==> src/rtl/lzc_pkg.sv <==
// Shared types and constants for the sequential leading/trailing-zero counter.
package lzc_pkg;

    typedef enum logic [1:0] {
        IDLE = 2'd0,
        SCAN = 2'd1,
        DONE = 2'd2
    } lzc_state_t;

    localparam logic LZC_MODE_LEAD  = 1'b0;
    localparam logic LZC_MODE_TRAIL = 1'b1;

endpackage

==> src/rtl/lzc_chunk.sv <==
// Combinational leading-zero count of a nonzero CHUNK-bit vector, built as a
// binary tree of 2-bit encoder cells; nz reports whether any bit was set.
module lzc_chunk #(
    parameter  int CHUNK = 4,
    localparam int LW    = $clog2(CHUNK)
) (
    input  logic [CHUNK-1:0] din,
    output logic [LW-1:0]    lz,
    output logic             nz
);

    localparam int LV = $clog2(CHUNK);

    genvar l, i;
    for (l = 0; l < LV; l++) begin : g_lvl
        localparam int N = CHUNK >> (l + 1);
        logic [l:0] c [N];
        logic       v [N];

        for (i = 0; i < N; i++) begin : g_node
            if (l == 0) begin : g_leaf
                assign v[i] = din[2*i+1] | din[2*i];
                assign c[i] = ~din[2*i+1];
            end else begin : g_merge
                // An empty upper half contributes 2^l zeros ahead of the lower half's count.
                assign v[i] = g_lvl[l-1].v[2*i+1] | g_lvl[l-1].v[2*i];
                assign c[i] = g_lvl[l-1].v[2*i+1] ? {1'b0, g_lvl[l-1].c[2*i+1]}
                                                  : {1'b1, g_lvl[l-1].c[2*i]};
            end
        end
    end

    assign lz = g_lvl[LV-1].c[0];
    assign nz = g_lvl[LV-1].v[0];

endmodule

==> src/rtl/lzc_seq.sv <==
// Sequential leading/trailing-zero counter: scans one word CHUNK bits per cycle
// from the MSB end, stopping at the first set bit, over valid/ready handshakes.
module lzc_seq
    import lzc_pkg::*;
#(
    parameter  int WIDTH = 32,
    parameter  int CHUNK = 4,
    localparam int CW    = $clog2(WIDTH + 1)
) (
    input  logic             clk,
    input  logic             reset,
    input  logic             in_valid,
    output logic             in_ready,
    input  logic [WIDTH-1:0] in_data,
    input  logic             in_mode,
    output logic             out_valid,
    input  logic             out_ready,
    output logic [CW-1:0]    out_count,
    output logic             out_zero
);

    localparam int NCH = WIDTH / CHUNK;
    localparam int IW  = (NCH > 1) ? $clog2(NCH) : 1;
    localparam int LW  = $clog2(CHUNK);

    if (WIDTH < 2 || CHUNK < 2 || CHUNK > WIDTH || (WIDTH % CHUNK) != 0 ||
        (CHUNK & (CHUNK - 1)) != 0) begin : g_bad_params
        $error("lzc_seq: illegal WIDTH=%0d / CHUNK=%0d", WIDTH, CHUNK);
    end

    lzc_state_t       state;
    logic [WIDTH-1:0] shift;
    logic [WIDTH-1:0] word_in;
    logic [CW-1:0]    acc;
    logic [IW-1:0]    idx;
    logic [CHUNK-1:0] top;
    logic [LW-1:0]    top_lz;
    logic             top_nz;

    // Trailing-zero mode reuses the MSB-first scan on the bit-reversed word.
    always_comb begin
        word_in = in_data;
        if (in_mode == LZC_MODE_TRAIL) begin
            for (int b = 0; b < WIDTH; b++) begin
                word_in[b] = in_data[WIDTH-1-b];
            end
        end
    end

    assign top = shift[WIDTH-1 -: CHUNK];

    lzc_chunk #(
        .CHUNK(CHUNK)
    ) u_chunk (
        .din(top),
        .lz (top_lz),
        .nz (top_nz)
    );

    always_ff @(posedge clk) begin
        if (reset) begin
            state     <= IDLE;
            in_ready  <= 1'b1;
            out_valid <= 1'b0;
            out_count <= '0;
            out_zero  <= 1'b0;
            shift     <= '0;
            acc       <= '0;
            idx       <= '0;
        end else begin
            case (state)
                IDLE: begin
                    if (in_valid) begin
                        shift    <= word_in;
                        acc      <= '0;
                        idx      <= '0;
                        in_ready <= 1'b0;
                        state    <= SCAN;
                    end
                end
                SCAN: begin
                    if (top_nz) begin
                        out_count <= acc + CW'(top_lz);
                        out_zero  <= 1'b0;
                        out_valid <= 1'b1;
                        state     <= DONE;
                    end else if (idx == IW'(NCH - 1)) begin
                        out_count <= CW'(WIDTH);
                        out_zero  <= 1'b1;
                        out_valid <= 1'b1;
                        state     <= DONE;
                    end else begin
                        acc   <= acc + CW'(CHUNK);
                        shift <= shift << CHUNK;
                        idx   <= idx + IW'(1);
                    end
                end
                DONE: begin
                    if (out_ready) begin
                        out_valid <= 1'b0;
                        in_ready  <= 1'b1;
                        state     <= IDLE;
                    end
                end
                default: begin
                    out_valid <= 1'b0;
                    in_ready  <= 1'b1;
                    state     <= IDLE;
                end
            endcase
        end
    end

endmodule

==> config.mk <==
export PLATFORM = asap7
export DESIGN_NAME = lzc_seq
export DESIGN_NICKNAME = d
export VERILOG_FILES = /design/src/rtl/lzc_pkg.sv /design/src/rtl/lzc_chunk.sv /design/src/rtl/lzc_seq.sv
export SDC_FILE = /design/constraint.sdc
export NUM_CORES = 1
export LEC_CHECK = 0
export BUFFER_PORTS_ARGS = -buffer_cell BUFx2_ASAP7_75t_R
export CORE_AREA = 1 1 10.5 10.7
export CORNER = TC
export CTS_CLUSTER_DIAMETER = 8
export DETAILED_ROUTE_END_ITERATION = 10
export DIE_AREA = 0 0 11.5 11.7
export PLACE_DENSITY = 0.84
export SLEW_MARGIN = 10
export SYNTH_ARGS = -nofsm -noshare
export SYNTH_HDL_FRONTEND = slang
export SYNTH_SLANG_ARGS = --single-unit
==> constraint.sdc <==
# times in ps, capacitances in fF
create_clock -name clk -period 244 [get_ports clk]
set_clock_uncertainty 10 [all_clocks]
set_input_delay 24.4 -clock clk [delete_from_list [all_inputs] [get_ports clk]]
set_output_delay 24.4 -clock clk [all_outputs]
set_load 2 [all_outputs]
# Yosys cells after proc, flatten, opt, wreduce, memory -nomap -nowiden
# Cells that the tools add are included.
[word_totals]
wordCells = 63
output_inout_bits = 9
reg_bits = 52
[classes]
bitwise_logic = 7
n_mux = 29
add_sub_neg = 3
eq_ne = 8
n_reduce_logical = 8
[op_table]
columns = ["operator", "n"]
rows = [
  ["2-to-1 mux 32 bit", 4],
  ["one-hot mux 32 bit (2 select lines)", 1],
  ["2-to-1 mux 6 bit", 5],
  ["one-hot mux 6 bit (2 select lines)", 1],
  ["2-to-1 mux 2 bit", 5],
  ["2-to-1 mux 3 bit", 3],
  ["AND reduction 3 bit", 3],
  ["!= test 2 bit, second input constant", 4],
  ["adder 6 x 2 -> 6 bit", 1],
  ["adder 6 x 3 -> 6 bit, second input constant", 1],
  ["2-to-1 mux 1 bit", 6],
  ["one-hot mux 1 bit (3 select lines)", 2],
  ["one-hot mux 2 bit (3 select lines)", 1],
  ["one-hot mux 3 bit (2 select lines)", 1],
  ["inverter 1 bit", 4],
  ["AND reduction 4 bit", 1],
  ["nonzero test 2 bit", 2],
  ["adder 3 x 1 -> 3 bit, second input constant", 1],
  ["== test 3 bit, second input constant", 1],
  ["!= test 3 bit, second input constant", 1],
  ["bitwise OR 1 bit", 3],
  ["== test 2 x 1 -> 1 bit, second input constant", 1],
  ["== test 2 bit, second input constant", 1],
  ["logical NOT 2 bit", 1],
  ["AND reduction 2 bit", 1],
]

# Logic depth before layout (Yosys ltp)
[logic_depth]
ltp_word = 4
depth_mapped = 7
mapped_depth_nobuf = 4

# Cells and area by module
# From an unflattened synthesis, not the netlist that was laid out.
[hier_totals]
cells_unflattened = 400
area_unflattened_um2 = 46.802
[by_module_without_submodules]
columns = ["mod", "area_each_um2", "n_inst", "seq_area_each_um2", "cells_each"]
rows = [
  ["lzc_seq", 46.452, 1, 14.580, 396],
  ["lzc_chunk", 0.350, 1, 0.000, 4],
]

# Worst setup path after synthesis
# OpenSTA, ideal clock, no wires.
[synth_path]
path_kind = "reg-to-reg"
start = "register idx[0]"
end = "register acc[3]"
stages_incl_launch_ff = 6
setup_ps = 21.5
slack_ps = -25.5
arrival_time_ps = 238.0
required_time_ps = 212.5
synth_period_minus_slack_ps = 269.5
cell_sequence = "DFFHQNx1 -> NOR3x1 -> OR5x1 -> BUFx6f -> OR4x1 -> AOI21x1"
[synth_via]
elab_chain_len = 3
[synth_lines]
columns = ["element", "line", "rtl"]
rows = [
  ["start: declaration", "lzc_seq.sv:35", "logic [IW-1:0] idx;"],
  ["start signal: assignment", "lzc_seq.sv:95", "idx <= idx + IW'(1);"],
  ["== test 3 bit", "lzc_seq.sv:87", "end else if (idx == IW'(NCH - 1)) begin"],
  ["!= test 2 bit (no line)", "n/a", ""],
  ["AND reduction 4 bit (no line)", "n/a", ""],
  ["end signal: assignment", "lzc_seq.sv:93", "acc <= acc + CW'(CHUNK);"],
  ["end: declaration", "lzc_seq.sv:34", "logic [CW-1:0] acc;"],
]
# Every way passes these cells.
# A chain may end at the register's enable or synchronous reset.

# Final worst setup path
[layout_path]
start = "register shift[29]"
end = "register shift[10]"
[layout_via]
elab_chain_len = 4
[layout_lines]
columns = ["element", "line", "rtl"]
rows = [
  ["start: declaration", "lzc_seq.sv:32", "logic [WIDTH-1:0] shift;"],
  ["start signal: assignment", "lzc_seq.sv:74", "shift <= word_in;"],
  ["start signal: assignment", "lzc_seq.sv:94", "shift <= shift << CHUNK;"],
  ["bitwise OR 1 bit", "lzc_chunk.sv:22", "assign v[i] = din[2*i+1] | din[2*i];"],
  ["bitwise OR 1 bit", "lzc_chunk.sv:26", "assign v[i] = g_lvl[l-1].v[2*i+1] | g_lvl[l-1].v[2*i];"],
  ["!= test 2 bit (no line)", "n/a", ""],
  ["AND reduction 4 bit (no line)", "n/a", ""],
]
# Every way passes these cells.

==> flow_metrics.py <==
metrics = {
    "timing": {
        "period_share_pct": 107,
        "finalHoldViolCount": 0,
        "whs_ps": 0.843,
        "rsz0062_at_grt": "yes",
        "period_minus_slack_ps": 262,
        "max_freq_ghz": 3.82,
        "setup_ws_ps": -17.5,
        "slew_headroom_pct": 70.1,
        "setup_tns_ps": -371,
        "worstMarginPinSlew_ps": 95.5,
        "slew_viol_final": 0,
        "setup_viol": 39,
    },
    "cts": {
        "htree_levels": 2,
        "cts_buffer_depth": 2,
        "insertion_delay_ps": 59,
        "path_clk_slew_ps": 46,
        "numCtsBuffers": 5,
        "cts_tree": "done",
        "cts_root_buffer": "BUFx2",
        "clock_sinks": 50,
    },
    "layout": {
        "fin_util_pct": 60.9,
        "stdcell_count": 530,
        "final_area_um2": 54.4,
        "syn2layout_area_growth_pct": 17.9,
        "num_antenna_cells": 0,
        "nFillCells": 464,
        "layout_common_cells": "BUFx2, INVx1, DFFHQNx1, NAND2x1, OA21x2",
        "layout_commonest_cell": "BUFx2",
        "drive_gt1_share_pct": 34.3,
        "nets": 496,
    },
    "routing": {
        "ant_nets": 0,
        "first_pass_iters": 4,
        "vias": 3834,
        "drc_errors": 0,
        "drt-total-wl_um": 954,
        "wire_per_inst_um": 1.80,
        "drtIter0Drc": 89,
        "vias_per_cell": 7.23,
    },
    "placed_design": {
        "dp_hpwl_um": 691,
        "routabilityCongestion": 0.551,
        "dp_slack_ps": -12.2,
        "postPlaceCellArea_um2": 52.1,
        "io_buffer_count": 45,
        "place_inst": 505,
    },
    "grt": {
        "grt.m4_usage_pct": 2.29,
        "grt_pass1_wl_um": 1540,
        "grt_max_degree": 65,
        "overflow": 0,
        "grt_use_m3_pct": 17.7,
        "track_usage_pct": 8.47,
        "grt_pass1_vias": 3508,
        "grt-busiest-layer": "M2",
        "use_m2_pct": 18.9,
    },
    "power_and_ir_drop": {
        "p_sw_share_pct": 33.3,
        "p_clk_share_pct": 17.3,
        "p_switching_mw": 0.243,
        "combPwrFrac_pct": 40.2,
        "powerDensity_nw_per_um2": 13400,
        "power_leakage_nw": 47.2,
        "vdd_drop_max_uv": 3610,
        "seqPwrFrac_pct": 42.5,
        "finalPower_mw": 0.729,
        "p_int_mw": 0.486,
    },
    "setup_path": {
        "crit_slowest_cell": "DFFHQNx1",
        "crit_fanout": 20,
        "max_stage_delay_ps": 72,
        "crit_required_ps": 275,
        "path_class": "reg2reg",
        "start_kind": "flop",
        "path_cells": "NAND2x1 -> OR5x1 -> BUFx6f -> AO221x1 -> AOI21x1",
        "worstSetupEndpointType": "flop",
        "critical_path_arrival_ps": 292,
    },
    "synth": {
        "syn_inst": 394,
        "ys_warn_count": 1,
        "synth.distinct_cells": 26,
        "synth_seq_area_share_pct": 31.6,
        "synth_area_um2": 46.1,
        "syn_nets": 431,
        "synth_flop_cell": "DFFHQNx1",
        "ys_seq_elements": 50,
        "synthArstFlopShare_pct": 0,
        "syn_area_per_cell_um2": 0.117,
    },
    "die": {
        "core-area_um2": 89.3,
        "die_x_um": 11.5,
        "placementRows": 35,
        "start_util_pct": 51.6,
        "die_y_um": 11.7,
        "io-pin-count": 46,
        "die_area_um2": 135,
    },
    "hold_path": {
        "holdCritPathClass": "in2reg",
    },
    "job": {
        "max-cap-violations": 0,
    },
    "outcome": {
        "violations": "setup timing",
        "status": "complete, but fails checks",
    },
}
## layer usage
layer  wire length (um)  share of wire (%)  vias up
M1                    -                  -     1514
M2                  331                 35     1984
M3                  481                 50      294
M4                  110                 12       42
M5                   31                3.2        0
M6                    0                  0        0
M7                    0                  0        -
## worst paths after layout
kind	endpoint	cells after the start	startpoint	slack (ps)
max	shift[10]$_SDFFE_PP0P_	5	shift[29]$_SDFFE_PP0P_	-18
max reg2reg	shift[10]$_SDFFE_PP0P_	5	shift[29]$_SDFFE_PP0P_	-18
min	shift[1]$_SDFFE_PP0P_	5	in_data[1]	0.8
min reg2reg	shift[1]$_SDFFE_PP0P_	2	shift[1]$_SDFFE_PP0P_	53
## critical path, delay by kind of cell, from the launching register on
| kind | cells | cell delay (ps) |
|---|---|---|
| flops | 1 | 72 |
| compound gates | 2 | 49 |
| simple gates | 2 | 80 |
| buf+inv | 1 | 30 |
## repair_timing
action,CTS,global route
setup buffers,3,4
endpoints found under the hold margin,6,4
gates resized for setup,5,1
pin swaps,4,15
hold buffers,4,6
setup endpoints to repair,40,46
## area by class of cell
class	count	area [um2]	area share (%)
multi-input cells	254	26.4	48.5
clock buffers	8	0.758	1.39
repair buffers	95	8.27	15.2
well taps	70	2.04	3.75
inverters	53	2.33	4.29
flip-flops and latches	50	14.6	26.8
## cell families after synthesis
kind of cell / synth area share [%]
compound gates: 29.4
buf+inv: 11.3
flops: 31.6
simple gates: 27.7
## state kept, by name, indices dropped and copies added, names as in the netlist
signal	count
out_zero	1
state	2
out_count	6
acc	4
shift	32
out_valid	1
idx	3
in_ready	1
## power groups by stage
stage / logic (mW) / registers (mW) / clock network, mW
finish: 0.293 / 0.310 / 0.126
CTS: 0.282 / 0.310 / 0.125
global placement: 0.271 / 0.321 / 0
floorplan: 0.217 / 0.319 / 0
detailed placement: 0.275 / 0.321 / 0
global route: 0.304 / 0.312 / 0.131
## synthesized netlist by cell type (6+ instances only)
cell type   n  area share, %
OR4x1      11            2.4
NAND2x1    43            8.2
AOI21x1    30            7.6
AND2x2      7            1.3
AND3x1     36            6.8
OA21x2     39            8.6
OR3x1      36            6.8
BUFx3       6            1.1
AO221x1    28            8.9
DFFHQNx1   50             32
BUFx2      30            4.7
INVx1      52            4.9
Note: power is estimated with default switching activity, not from simulation.
